==> src/rtl/traffic_pkg.sv <==
// rtl/traffic_pkg.sv - shared lamp/phase types and width helpers for the intersection controller
package traffic_pkg;

  typedef enum logic [1:0] {GREEN = 2'b00, YELLOW = 2'b01, RED = 2'b10} light_t;

  typedef enum logic [1:0] {PH_GREEN = 2'd0, PH_YELLOW = 2'd1, PH_ALL_RED = 2'd2} phase_t;

  function automatic int idx_width(input int n);
    return (n > 1) ? $clog2(n) : 1;
  endfunction

  function automatic int max3(input int a, input int b, input int c);
    int m;
    m = (a > b) ? a : b;
    return (m > c) ? m : c;
  endfunction

endpackage

==> src/rtl/rr_pick.sv <==
// rtl/rr_pick.sv - combinational round-robin picker: first requester after cur_idx, wrapping
module rr_pick
  import traffic_pkg::*;
#(
  parameter int NUM_DIR = 4,
  localparam int DIR_W = idx_width(NUM_DIR)
) (
  input  logic [NUM_DIR-1:0] req,
  input  logic [DIR_W-1:0]   cur_idx,
  output logic [DIR_W-1:0]   next_idx,
  output logic               valid
);

  logic [DIR_W-1:0] j;

  // Scan from farthest to nearest so the nearest requester is the last write.
  always_comb begin
    next_idx = cur_idx;
    valid    = 1'b0;
    j        = '0;
    for (int k = NUM_DIR - 1; k >= 1; k--) begin
      j = DIR_W'((32'(cur_idx) + k) % NUM_DIR);
      if (req[j]) begin
        next_idx = j;
        valid    = 1'b1;
      end
    end
  end

endmodule

==> src/rtl/traffic_light_multi_fsm.sv <==
// rtl/traffic_light_multi_fsm.sv - round-robin multi-approach traffic light with min/max green,
// timed yellow, optional all-red clearance and emergency pre-emption
module traffic_light_multi_fsm
  import traffic_pkg::*;
#(
  parameter int NUM_DIR        = 4,
  parameter int MIN_GREEN      = 4,
  parameter int MAX_GREEN      = 12,
  parameter int YELLOW_CYCLES  = 3,
  parameter int ALL_RED_CYCLES = 1,
  localparam int DIR_W = idx_width(NUM_DIR)
) (
  input  logic                   clk,
  input  logic                   reset,
  input  logic [NUM_DIR-1:0]     t,
  input  logic                   emerg_req,
  input  logic [DIR_W-1:0]       emerg_dir,
  output logic [2*NUM_DIR-1:0]   lights,
  output logic [DIR_W-1:0]       active_dir,
  output logic [1:0]             phase
);

  // Timer must also cover yellow/all-red counts, so size it for the largest.
  localparam int CNT_MAX = max3(MAX_GREEN, YELLOW_CYCLES, ALL_RED_CYCLES);
  localparam int CNT_W   = idx_width(CNT_MAX + 1);
  localparam int AR_LAST = (ALL_RED_CYCLES > 0) ? ALL_RED_CYCLES - 1 : 0;

  localparam logic [CNT_W-1:0] T_SAT    = CNT_W'(CNT_MAX);
  localparam logic [CNT_W-1:0] T_MIN    = CNT_W'(MIN_GREEN - 1);
  localparam logic [CNT_W-1:0] T_MAX    = CNT_W'(MAX_GREEN - 1);
  localparam logic [CNT_W-1:0] T_YEL    = CNT_W'(YELLOW_CYCLES - 1);
  localparam logic [CNT_W-1:0] T_AR     = CNT_W'(AR_LAST);
  localparam logic [DIR_W:0]   DIR_LIM  = (DIR_W + 1)'(NUM_DIR);
  localparam logic [2*NUM_DIR-1:0] LIGHTS_RST = {{(NUM_DIR - 1){RED}}, GREEN};

  phase_t               phase_q, ph_n;
  logic [DIR_W-1:0]     active_q, dir_n, next_dir_q, nd_n, pick;
  logic [CNT_W-1:0]     timer_q, tmr_n;
  logic [2*NUM_DIR-1:0] lights_q, lights_n;
  logic                 other_req, ev, go;

  rr_pick #(.NUM_DIR(NUM_DIR)) u_pick (
    .req      (t),
    .cur_idx  (active_q),
    .next_idx (pick),
    .valid    (other_req)
  );

  always_comb begin
    // An out-of-range emergency direction is treated as no emergency at all.
    ev    = emerg_req && ({1'b0, emerg_dir} < DIR_LIM);
    ph_n  = phase_q;
    dir_n = active_q;
    nd_n  = next_dir_q;
    go    = 1'b0;
    tmr_n = (timer_q == T_SAT) ? timer_q : timer_q + CNT_W'(1);
    case (phase_q)
      PH_GREEN: begin
        go = (ev && (emerg_dir != active_q)) ||
             (!ev && other_req && (((timer_q >= T_MIN) && !t[active_q]) || (timer_q >= T_MAX)));
        if (go) begin
          ph_n  = PH_YELLOW;
          nd_n  = ev ? emerg_dir : pick;
          tmr_n = '0;
        end
      end
      PH_YELLOW: begin
        if (timer_q == T_YEL) begin
          tmr_n = '0;
          if (ALL_RED_CYCLES == 0) begin
            ph_n  = PH_GREEN;
            dir_n = ev ? emerg_dir : next_dir_q;
          end else begin
            ph_n = PH_ALL_RED;
          end
        end
      end
      PH_ALL_RED: begin
        if (timer_q == T_AR) begin
          ph_n  = PH_GREEN;
          tmr_n = '0;
          dir_n = ev ? emerg_dir : next_dir_q;
        end
      end
      default: begin
        ph_n  = PH_GREEN;
        tmr_n = '0;
      end
    endcase

    lights_n = {NUM_DIR{RED}};
    for (int i = 0; i < NUM_DIR; i++) begin
      if (DIR_W'(i) == dir_n) begin
        if (ph_n == PH_GREEN)       lights_n[2*i +: 2] = GREEN;
        else if (ph_n == PH_YELLOW) lights_n[2*i +: 2] = YELLOW;
      end
    end
  end

  always_ff @(posedge clk or negedge reset) begin
    if (!reset) begin
      phase_q    <= PH_GREEN;
      active_q   <= '0;
      next_dir_q <= '0;
      timer_q    <= '0;
      lights_q   <= LIGHTS_RST;
    end else begin
      phase_q    <= ph_n;
      active_q   <= dir_n;
      next_dir_q <= nd_n;
      timer_q    <= tmr_n;
      lights_q   <= lights_n;
    end
  end

  assign lights     = lights_q;
  assign active_dir = active_q;
  assign phase      = phase_q;

endmodule

==> config.mk <==
export PLATFORM = asap7
export DESIGN_NAME = traffic_light_multi_fsm
export DESIGN_NICKNAME = d
export VERILOG_FILES = /design/src/rtl/traffic_pkg.sv /design/src/rtl/rr_pick.sv /design/src/rtl/traffic_light_multi_fsm.sv
export SDC_FILE = /design/constraint.sdc
export NUM_CORES = 1
export LEC_CHECK = 0
export ABC_AREA = 1
export BUFFER_PORTS_ARGS = -buffer_cell BUFx4_ASAP7_75t_R
export CAP_MARGIN = 20
export CORE_MARGIN = 1
export CORE_UTILIZATION = 52
export CORNER = TC
export CTS_CLUSTER_SIZE = 12
export DETAILED_ROUTE_END_ITERATION = 8
export PLACE_DENSITY = 0.74
export SETUP_SLACK_MARGIN = 40.0
export SLEW_MARGIN = 40
export SYNTH_ARGS = -nofsm -noshare
export SYNTH_HDL_FRONTEND = slang
export SYNTH_SLANG_ARGS = --single-unit
==> constraint.sdc <==
# times in ps, capacitances in fF
create_clock -name clk -period 240 [get_ports clk]
set_input_delay 48 -clock clk [delete_from_list [all_inputs] [get_ports clk]]
set_output_delay 48 -clock clk [all_outputs]
set_load 1 [all_outputs]
### Word-level counts from Yosys, hierarchy flattened

Cells that the tools add are included.

| storage, ports and cells | value |
|---|---|
| bits in writable memories | 0 |
| register bits after elaboration | 18 |
| output and inout bits | 12 |
| word-level logic and storage cells | 70 |
| bits of input ports | 9 |
| latch bits | 0 |
| memories | 0 |
| bits in read-only memories | 0 |

| cells by class | value |
|---|---|
| bitwise gates (word level) | 0 |
| multiply operators | 0 |
| muxes and demuxes | 33 |
| magnitude comparators | 6 |
| shift-type cells | 0 |
| divide/modulo/power cells | 0 |
| reduce and logical (&&, ||, !) cells | 13 |
| $add $sub $neg | 4 |
| equal/unequal tests | 9 |

Operator list:

| operator | number |
|---|---|
| 2-bit 2-to-1 mux | 16 |
| 4-bit 2-to-1 mux | 4 |
| 2-bit by 3-bit < comparator with 1-bit output (second input constant) | 4 |
| 4-bit case mux with 3 select lines | 1 |
| 1-bit binary-select mux with 2-bit select | 4 |
| 1-bit 2-to-1 mux | 7 |
| 2-bit logical NOT | 3 |
| 2-bit case mux with 3 select lines | 1 |
| 2-bit adder (second input constant) | 2 |
| 4-bit by 1-bit adder with 4-bit output (second input constant) | 1 |
| 2-bit by 1-bit == test with 1-bit output (second input constant) | 2 |
| 2-bit == test (first input constant) | 2 |
| 4-bit by 2-bit == test with 1-bit output (second input constant) | 1 |
| 4-bit == test (second input constant) | 1 |
| 4-bit by 2-bit >= comparator with 1-bit output (second input constant) | 1 |
| 4-bit >= comparator (second input constant) | 1 |
| 1-bit logical AND | 4 |
| 4-bit logical NOT | 1 |
| 2-bit by 1-bit adder with 2-bit output (second input constant) | 1 |
| 1-bit by 2-bit == test with 1-bit output (first input constant) | 1 |
| 2-bit == test (second input constant) | 1 |
| 1-bit logical NOT | 2 |
| 1-bit logical OR | 2 |
| 2-bit != test | 1 |
| 2-bit AND reduction | 1 |

### Longest topological paths before layout

Gate-level depths: netlist (run 1).

| depth | value |
|---|---|
| depth after elaboration | 15 |
| mapped depth | 11 |
| gate-level depth less buffers | 11 |

### Hierarchy

From an unflattened synthesis (run 1), not the netlist that was laid out.

| second synthesis, totals | value |
|---|---|
| cells, all modules | 170 |
| area, all modules | 21.433 µm² |

By module, submodules not included:

| module | sequential area each (µm²) | area an instance (µm²) | instances | cells an instance |
|---|---|---|---|---|
| traffic_light_multi_fsm | 6.823 | 18.152 | 1 | 139 |
| rr_pick | 0.000 | 3.280 | 1 | 31 |

### Worst setup path before layout (run 1)

Ideal clock, no wire load.

| path | value |
|---|---|
| path type | register -> register |
| start point | reg active_q[0], in the netlist active_dir[0] |
| end point | reg next_dir_q[0] |
| data required time | 211.4 ps |
| setup time | 28.6 ps |
| cell stages (with the launch flop) | 10 |
| setup slack | -30.9 ps |
| arrival | 242.3 ps |
| path through | DFFASRHQNx1 -> BUFx6f -> BUFx12f -> OAI21x1 -> NOR2x1 -> INVx2 -> NOR2x1 -> OAI21x1 -> NAND3x2 -> OAI21x1 |

| between the ends | value |
|---|---|
| cells in the longest elaborated chain, start to end | 10 |
| elaborated cells on any way between the ends | 27 |
| classes of those cells | add/sub (3); eq/ne (1); mux (15); reduce/logical (8) |

RTL lines:

| element | RTL line | text |
|---|---|---|
| start, declared | traffic_light_multi_fsm.sv:37 | `logic [DIR_W-1:0] active_q, dir_n, next_dir_q, nd_n, pick;` |
| start signal, assigned | traffic_light_multi_fsm.sv:109 | `active_q <= dir_n;` |
| 2-bit adder | rr_pick.sv:22 | `j = DIR_W'((32'(cur_idx) + k) % NUM_DIR);` |
| 1-bit binary-select mux with 2-bit select | rr_pick.sv:23 | `if (req[j]) begin` |
| 1-bit 2-to-1 mux (implied by the code) | rr_pick.sv:23 |  |
| 1-bit 2-to-1 mux (3 in series) | rr_pick.sv:23 |  |
| 1-bit logical AND (2 in series) | traffic_light_multi_fsm.sv:60 | `(!ev && other_req && (((timer_q >= T_MIN) && !t[active_q]) \|\| (timer_q >= T_MAX)));` |
| 1-bit logical OR | traffic_light_multi_fsm.sv:59 | `go = (ev && (emerg_dir != active_q)) \|\|` |
| 2-bit AND reduction (no source line) | -- |  |
| end signal, assigned | traffic_light_multi_fsm.sv:110 | `next_dir_q <= nd_n;` |
| end, declared | traffic_light_multi_fsm.sv:37 |  |

Several ways; a longest one is shown, not always the timed one. The select of a mux whose other input is x is not followed.
A chain may end at the register's enable or synchronous reset.

### Worst setup path in the final report (run 1)

| path | value |
|---|---|
| start point | reg active_q[0], in the netlist active_dir[0] |
| end point | reg next_dir_q[1] |

Same word-level chain as after synthesis.

==> results.sh, run 1 <==
export IMPL_status="finished, violations left"
export IMPL_violations="setup timing"
export IMPL_wl_um=377
export IMPL_grt_ovfl_total=0
export IMPL_avgSynthCellArea_um2=0.123
export IMPL_clk_latency_ps=45
export IMPL_htreeDepth=1
export IMPL_utilization=0.757
export IMPL_n_fill_cell=217
export IMPL_yosys_warnings=1
export IMPL_finClkSkew_ps=3.52
export IMPL_ioPinCount=21
export IMPL_clock_sinks=18
export IMPL_finalSetupViolCount=16
export IMPL_dieArea_um2=69.3
export IMPL_fin_crit_sh=1.15
export IMPL_cts_tree="done"
export IMPL_grt_pass1_wl_um=630
export IMPL_cap_violations=0
export IMPL_cts_hold_buf=0
export IMPL_grt_pass1_vias=1521
export IMPL_cp_end_kind="register"
export IMPL_synth_area_um2=20.8
export IMPL_drtIter0Drc=6
export IMPL_path_max_fanout=7
export IMPL_yosysSeqAreaShare=0.328
export IMPL_multi_input_area_um2=11.7
export IMPL_cts_root_buffer="BUFx2"
export IMPL_min_period_ps=277
export IMPL_crit_slowest_cell="DFFASRHQNx1"
export IMPL_synth_distinct_cells=28
export IMPL_path_class="register to register"
export IMPL_die_y_um=8.33
export IMPL_wire_per_inst_um=1.27
export IMPL_drive_gt1_frac=0.428
export IMPL_hold_class="input pin to async pin"
export IMPL_numCtsBuffers=3
export IMPL_maxSlewViolCount=0
export IMPL_ant_nets=0
export IMPL_path_cells="BUFx6f -> NAND2x1 -> OAI21x1 -> NOR2x1 -> INVx2 -> NOR2x1 -> OAI21x1 -> NAND3x2 -> NOR2x2 -> NOR2x2"
export IMPL_antenna_cells=0
export IMPL_cts_path_max_buffers=2
export IMPL_ys_seq_elements=18
export IMPL_seqCellArea_um2=6.82
export IMPL_start_util=0.535
export IMPL_worstMarginPinSlew_ps=66.3
export IMPL_p_leak_nw=23.3
export IMPL_vias=1486
export IMPL_grt_use_total=0.0728
export IMPL_die_x_um=8.33
export IMPL_syn_inst=169
export IMPL_gp_congestion=0.522
export IMPL_p_per_area_mw_per_mm2=30900
export IMPL_max_slew_margin_rel=0.793
export IMPL_arrival_ps=309
export IMPL_portBuffers=20
export IMPL_tns_ps=-411
export IMPL_fmax_mhz=3610
export IMPL_layout_setup_ws_ps=-37.1
export IMPL_max_stage_delay_ps=70
export IMPL_hpwl_um=310
export IMPL_critPathTopFamily="simple AND/OR/NAND/NOR gates"
export IMPL_start_kind="register"
export IMPL_grt_max_degree=19
export IMPL_rows=23
export IMPL_critPathRequiredTime_ps=272
export IMPL_core_um2=38.9
export IMPL_route_detailed_drc=0
export IMPL_clk_pin_slew_ps=31
export IMPL_firstDrtPassIters=2
export IMPL_grt_setup_unrepaired="yes"
export IMPL_viasPerCell=5.02
export IMPL_critPathBufInv=2
export IMPL_area_delta_synth_final_pct=41.5
export IMPL_peakVddDrop_mv=10.2
export IMPL_final_nets=260
export IMPL_finalHoldViolCount=0
[metal layers]
layer  global-route usage  up-vias  wire [um]
M6                      0        0          0
M7                      0        -          0
M5                 0.0237        0         10
M3                  0.172       55        212
M2                  0.138      774        130
M4                 0.0171       12         24
M1                      -      645          -
[registers in the layout (all words and copies together) (netlist names)]
name and cells:
active_dir 2, lights 8, timer_q 4, phase 2, next_dir_q 2
[kinds of logic (layout without fill, tap and decap cells)]
family,count (synthesis),count (layout),share of synthesized area
flip-flops,18,18,0.328
other,1,18,0.00210
AND/OR/NAND/NOR,68,68,0.334
XOR/XNOR,5,5,0.0392
buffers and inverters,45,109,0.121
AO/OA/AOI/OAI,32,32,0.176
[synthesized netlist by cell type]
| library cell | number | share of area |
|---|---|---|
| AND2x2 | 6 | 0.025 |
| AND2x4 | 2 | 0.014 |
| AND3x1 | 3 | 0.013 |
| AO21x1 | 4 | 0.017 |
| AOI211x1 | 1 | 0.0084 |
| AOI21x1 | 13 | 0.073 |
| BUFx12f | 1 | 0.013 |
| BUFx2 | 1 | 0.0035 |
| BUFx3 | 1 | 0.0042 |
| BUFx6f | 1 | 0.0070 |
| DFFASRHQNx1 | 18 | 0.33 |
| INVx1 | 34 | 0.071 |
| INVx2 | 5 | 0.014 |
| INVx4 | 2 | 0.0084 |
| NAND2x1 | 23 | 0.097 |
| NAND2x2 | 1 | 0.0070 |
| NAND3x2 | 1 | 0.014 |
| NOR2x1 | 18 | 0.076 |
| NOR2x2 | 7 | 0.049 |
| NOR3x1 | 3 | 0.023 |
| OA21x2 | 1 | 0.0049 |
| OAI21x1 | 13 | 0.073 |
| OR2x2 | 1 | 0.0042 |
| OR3x1 | 3 | 0.013 |
| TIEHIx1 | 1 | 0.0021 |
| XNOR2x2 | 1 | 0.0077 |
| XOR2x1 | 1 | 0.0084 |
| XOR2x2 | 3 | 0.023 |
[timing repair]
item,CTS,global route
cloned,0,1
endpoints found under the setup margin,22,22
resized for setup,16,6
pin swaps,7,9
setup buffers,7,2
[final timing paths]
kind	depth (start not counted)	slack, ps	from	endpoint
max	10	-37	active_dir[0]$_DFF_PN0_	next_dir_q[1]$_DFFE_PN0P_
min	1	2	reset	timer_q[1]$_DFF_PN0_
max reg2reg	10	-37	active_dir[0]$_DFF_PN0_	next_dir_q[1]$_DFFE_PN0P_
min reg2reg	3	65	next_dir_q[0]$_DFFE_PN0P_	next_dir_q[0]$_DFFE_PN0P_
max in group asynchronous	1	199	reset	lights[3]$_DFF_PN1_
min in group clk	5	54	emerg_req	next_dir_q[0]$_DFFE_PN0P_
[power by group]
part	internal [W]	switching, W
Sequential	0.000145	0.0000231
Clock	0.0000268	0.0000268
Combinational	0.000332	0.000356
[metrics by stage]
stage	total power, W	setup WS, ps	hold WS (ps)	cell area [um^2]	instances
floorplan	0.000615	-29.8	21.3	21.6	186
global placement	0.000776	-34.1	57.4	27.5	282
detailed placement	0.000785	-36.9	57.7	27.5	282
CTS	0.000891	-38.9	2.54	29.0	293
global route	0.000945	-48.1	0.739	29.5	296
finish	0.000910	-37.1	2.22	29.5	296
[cells in the final DEF (no fill, tap or decap)]
master | netlist | final
OA21x2 | 1 | 1
BUFx8 | 0 | 1
BUFx3 | 1 | 39
AND3x1 | 3 | 3
XOR2x2 | 3 | 3
OR2x2 | 1 | 1
AO21x1 | 4 | 3
DFFASRHQNx1 | 18 | 18
NAND3x2 | 1 | 1
AO21x2 | 0 | 1
AND2x2 | 6 | 6
AOI21x1 | 13 | 13
INVx1 | 34 | 31
TIEHIx1 | 1 | 18
XNOR2x2 | 1 | 1
AND2x4 | 2 | 2
BUFx2 | 1 | 3
AOI211x1 | 1 | 1
INVx4 | 2 | 4
OAI21x1 | 13 | 13
OR3x1 | 3 | 3
NOR2x1 | 18 | 14
BUFx4 | 0 | 17
NOR3x1 | 3 | 3
BUFx6f | 1 | 8
INVx2 | 5 | 6
XOR2x1 | 1 | 1
NOR2x2 | 7 | 11
NAND2x1 | 23 | 22
NAND2x2 | 1 | 2
[area by class of cell]
cell class,instances,area share
flip-flops and latches,18,0.232
inverters,41,0.0698
repair buffers,64,0.214
clock buffers,4,0.0134
well taps,46,0.0455
multi-input cells,105,0.399
tie cells,18,0.0267
No activity file was read; power rests on OpenSTA's default activity.
==> run 2: changes to the inputs <==
- CORE_UTILIZATION: 52 -> 30
- PLACE_DENSITY: 0.74 -> 0.47
==> results.sh, run 2 (synthesis results as in run 1) <==
export IMPL_whs_ps=17.4
export IMPL_final_nets=264
export IMPL_grt_use_total=0.0462
export IMPL_violations="setup timing"
export IMPL_grt_ovfl_total=0
export IMPL_critPathRequiredTime_ps=269
export IMPL_viasPerCell=4.72
export IMPL_drive_gt1_frac=0.433
export IMPL_finalSetupViolCount=16
export IMPL_area_delta_synth_final_pct=45.2
export IMPL_status="finished, violations left"
export IMPL_cp_end_kind="register"
export IMPL_drtIter0Drc=12
export IMPL_grt_pass1_vias=1566
export IMPL_critPathLaunch="active_dir[0]$_DFF_PN0_"
export IMPL_vias=1482
export IMPL_r2r_slack_ps=-37
export IMPL_clk_latency_ps=45
export IMPL_portBuffers=20
export IMPL_hpwl_um=317
export IMPL_layout_common_cells="BUFx3, INVx1, NAND2x1"
export IMPL_gp_congestion=0.513
export IMPL_fin_crit_sh=1.15
export IMPL_worstMarginPinSlew_ps=54.3
export IMPL_cap_violations=0
export IMPL_dieArea_um2=107
export IMPL_layout_setup_ws_ps=-36.8
export IMPL_antenna_cells=0
export IMPL_path_class="register to register"
export IMPL_htreeDepth=1
export IMPL_tns_ps=-341
export IMPL_finClkSkew_ps=3.51
export IMPL_start_kind="register"
export IMPL_clk_pin_slew_ps=31
export IMPL_route_detailed_drc=0
export IMPL_numCtsBuffers=3
export IMPL_p_leak_nw=23.9
export IMPL_grt_pass1_wl_um=658
export IMPL_ioPinCount=21
export IMPL_min_period_ps=277
export IMPL_maxSlewViolCount=0
export IMPL_pre_cts_slack_ps=-34.4
export IMPL_core_um2=66.9
export IMPL_p_per_area_mw_per_mm2=30200
export IMPL_reg2reg_depth=11
export IMPL_total_power_w=0.000915
export IMPL_hold_class="input pin to async pin"
export IMPL_firstDrtPassIters=2
export IMPL_rows=30
export IMPL_arrival_ps=306
export IMPL_largest_reg_flops=8
export IMPL_r2r_start="active_dir[0]$_DFF_PN0_"
export IMPL_wire_per_inst_um=1.18
export IMPL_finalHoldViolCount=0
export IMPL_peakVddDrop_mv=4.73
export IMPL_final_common_cell="BUFx3"
export IMPL_die_x_um=10.3
export IMPL_ant_nets=0
export IMPL_fmax_mhz=3610
export IMPL_path_max_fanout=9
export IMPL_grt_setup_unrepaired="yes"
export IMPL_die_y_um=10.3
export IMPL_start_util=0.311
export IMPL_cts_root_buffer="BUFx2"
export IMPL_max_slew_margin_rel=0.830
export IMPL_wl_um=371
export IMPL_n_fill_cell=393
export IMPL_grt_max_degree=19
export IMPL_cts_tree="done"
export IMPL_placed_cell_area_um2=28.7
export IMPL_clock_sinks=18
export IMPL_cts_path_max_buffers=2
export IMPL_r2r_end="next_dir_q[1]$_DFFE_PN0P_"
export IMPL_stdcell_area_um2=30.2
[run 2: through the flow]
step	instances	utilization
after floorplan	186	-
after global placement	303	0.428
final	314	0.452
after detailed placement	303	0.428
after global routing	314	0.452
after CTS	312	0.449
[run 2: power by group]
| part | switching (W) | internal, W | total, W |
|---|---|---|---|
| Combinational | 0.000355 | 0.000341 | 0.000696 |
| Clock | 0.0000275 | 0.0000268 | 0.0000543 |
| Sequential | 0.0000196 | 0.000145 | 0.000165 |
[run 2: final cells by class]
class | count | area (um^2) | share of cell area
tie cells | 18 | 0.787 | 0.0260
clock buffers | 4 | 0.394 | 0.0130
inverters | 41 | 2.07 | 0.0685
flip-flops and latches | 18 | 6.82 | 0.226
repair buffers | 68 | 6.74 | 0.223
well taps | 60 | 1.75 | 0.0579
multi-input cells | 105 | 11.7 | 0.386
[run 2: repair_timing]
item	CTS	global route
pin swaps	3	4
endpoints found under the hold margin	0	1
setup buffers	5	1
resized for setup	20	1
hold buffers	0	1
endpoints found under the setup margin	21	22
[run 2: critical path: stages, from the launching register on]
cell and delay (ps):
DFFASRHQNx1 63, BUFx6f 27, INVx4 13, NOR2x2 13
NOR2x2 12, NOR2x1 17, INVx2 11, NOR2x1 13
OAI21x1 21, NAND3x2 38, NOR2x2 19, NOR2x2 10
[run 2: how the worst max path moves through the flow]
| stage | end | slack (ps) | cells past startpoint |
|---|---|---|---|
| final | next_dir_q[1]$_DFFE_PN0P_ | -37 | 11 |
| after global routing | next_dir_q[1]$_DFFE_PN0P_ | -45 | 11 |
| after CTS | next_dir_q[1]$_DFFE_PN0P_ | -38 | 11 |
| after detailed placement | next_dir_q[1]$_DFFE_PN0P_ | -34 | 10 |
| after global placement | next_dir_q[0]$_DFFE_PN0P_ | -32 | 10 |
| after floorplan | lights[4]$_DFF_PN0_ | -30 | 9 |
[run 2: routing by layer]
| metal | global-route usage | wire [um] | vias to the layer above |
|---|---|---|---|
| M7 | 0 | 0 | - |
| M6 | 0 | 0 | 0 |
| M5 | 0.0160 | 11 | 0 |
| M4 | 0.0138 | 21 | 13 |
| M3 | 0.103 | 198 | 39 |
| M2 | 0.0896 | 139 | 777 |
| M1 | - | - | 653 |
==> run 3: changes to the inputs <==
- CTS_BUF_LIST: default -> BUFx16f_ASAP7_75t_R
- CTS_CLUSTER_DIAMETER: default -> 30
- REMOVE_ABC_BUFFERS: default -> 1
==> results.sh, run 3 (synthesis results as in run 1) <==
export IMPL_status="finished, violations left"
export IMPL_violations="setup timing"
export IMPL_viasPerCell=4.76
export IMPL_final_common_cell="BUFx3"
export IMPL_p_per_area_mw_per_mm2=32000
export IMPL_wl_m2_um=146
export IMPL_peakVddDrop_mv=6.08
export IMPL_clk_latency_ps=37
export IMPL_p_leak_nw=24.7
export IMPL_clock_sinks=18
export IMPL_cap_violations=0
export IMPL_p_int_w=0.000571
export IMPL_wl_um=359
export IMPL_path_max_fanout=8
export IMPL_grt_pass1_vias=1535
export IMPL_grt_use_total=0.0456
export IMPL_min_period_ps=271
export IMPL_start_kind="register"
export IMPL_whs_ps=19.6
export IMPL_grt_pass1_wl_um=648
export IMPL_grt_setup_unrepaired="yes"
export IMPL_p_sw_frac=0.419
export IMPL_finalHoldViolCount=0
export IMPL_vias=1466
export IMPL_route_m4_wl_um=16
export IMPL_drive_gt1_frac=0.431
export IMPL_hpwl_um=308
export IMPL_firstDrtPassIters=2
export IMPL_grt_ovfl_total=0
export IMPL_worstMarginPinSlew_ps=53.7
export IMPL_die_x_um=10.3
export IMPL_max_slew_margin_rel=0.832
export IMPL_p_comb_frac=0.703
export IMPL_gp_congestion=0.500
export IMPL_grt_max_degree=19
export IMPL_n_fill_cell=363
export IMPL_critPathRequiredTime_ps=260
export IMPL_utilization=0.459
export IMPL_placed_cell_area_um2=28.1
export IMPL_hold_class="input pin to async pin"
export IMPL_area_delta_synth_final_pct=47.5
export IMPL_pre_cts_slack_ps=-34.0
export IMPL_fin_crit_sh=1.13
export IMPL_die_y_um=10.3
export IMPL_cp_end_kind="register"
export IMPL_fmax_mhz=3690
export IMPL_ioPinCount=21
export IMPL_path_class="register to register"
export IMPL_start_util=0.311
export IMPL_htreeDepth=1
export IMPL_route_detailed_drc=0
export IMPL_finClkSkew_ps=2.12
export IMPL_layout_setup_ws_ps=-30.8
export IMPL_core_um2=66.9
export IMPL_cts_tree="done"
export IMPL_dieArea_um2=107
export IMPL_final_nets=258
export IMPL_switching_power_w=0.000413
export IMPL_largest_reg_flops=8
export IMPL_cts_root_buffer="BUFx16f"
export IMPL_antenna_cells=0
export IMPL_portBuffers=20
export IMPL_arrival_ps=291
export IMPL_wire_per_inst_um=1.17
export IMPL_ant_nets=0
export IMPL_cts_path_max_buffers=2
export IMPL_maxSlewViolCount=0
export IMPL_power_frac_seq=0.169
export IMPL_drtIter0Drc=10
export IMPL_layout_common_cells="BUFx3, INVx1, NAND2x1"
export IMPL_rows=30
export IMPL_finalSetupViolCount=13
export IMPL_m3_length_um=181
export IMPL_total_power_w=0.000984
export IMPL_cts_hold_buf=0
export IMPL_clk_pin_slew_ps=11
export IMPL_numCtsBuffers=3
export IMPL_p_clk_frac=0.128
export IMPL_stdcell_area_um2=30.7
==> run 3: through the flow <==
stage          cells  TNS (ps)
2_1_floorplan    182     -1062
3_3_place_gp     297      -357
3_5_place_dp     297      -378
4_1_cts          307      -342
5_1_grt          308      -459
6_report         308      -274
==> run 3: final timing paths <==
check | startpoint | end | slack, ps | cells past startpoint
min in group clk | emerg_req | next_dir_q[0]$_DFFE_PN0P_ | 66 | 5
min | reset | active_dir[1]$_DFF_PN0_ | 20 | 1
max in group asynchronous | reset | lights[5]$_DFF_PN1_ | 189 | 1
max | active_dir[0]$_DFF_PN0_ | next_dir_q[1]$_DFFE_PN0P_ | -31 | 10
min reg2reg | next_dir_q[0]$_DFFE_PN0P_ | next_dir_q[0]$_DFFE_PN0P_ | 68 | 3
max reg2reg | active_dir[0]$_DFF_PN0_ | next_dir_q[1]$_DFFE_PN0P_ | -31 | 10
==> run 3: layout make-up <==
class                      instances  area (um^2)  area share
timing repair buffer              62         6.39       0.208
clock inverter                     1       0.0583     0.00190
sequential                        18         6.82       0.222
multi-input combinational        105         11.9       0.386
tap                               60         1.75      0.0570
clock buffer                       3        0.962      0.0313
tie                               18        0.787      0.0256
inverter                          41         2.08      0.0679
==> run 3: timing repair <==
action / in CTS / in global routing
resized for setup: 20 / 9
setup buffers: 6 / 1
pin swaps: 9 / 7
endpoints found under the setup margin: 21 / 22
==> run 3: critical path, cell delays in order, from the launching register on <==
cell	delay (ps)
DFFASRHQNx1	59
BUFx6f	30
BUFx6f	23
XOR2x2	38
INVx2	9
NAND2x1	13
AND2x2	24
OAI21x1	12
NAND2x1	17
NOR2x2	16
NOR2x2	10
==> run 3: routing by layer <==
metal,vias to the layer above,global-route usage,part of all wire
M1,641,-,-
M2,764,0.102,0.41
M3,41,0.0909,0.50
M4,20,0.0135,0.045
M5,0,0.0144,0.042
M6,0,0,0
M7,-,0,0
==> run 3: power by group through the flow <==
stage	clock network, W	registers [W]	logic, W
after CTS	0.000128	0.000167	0.000678
after detailed placement	0	0.000169	0.000628
after global routing	0.000131	0.000169	0.000729
after global placement	0	0.000167	0.000628
final	0.000126	0.000166	0.000692
after floorplan	0	0.000193	0.000394
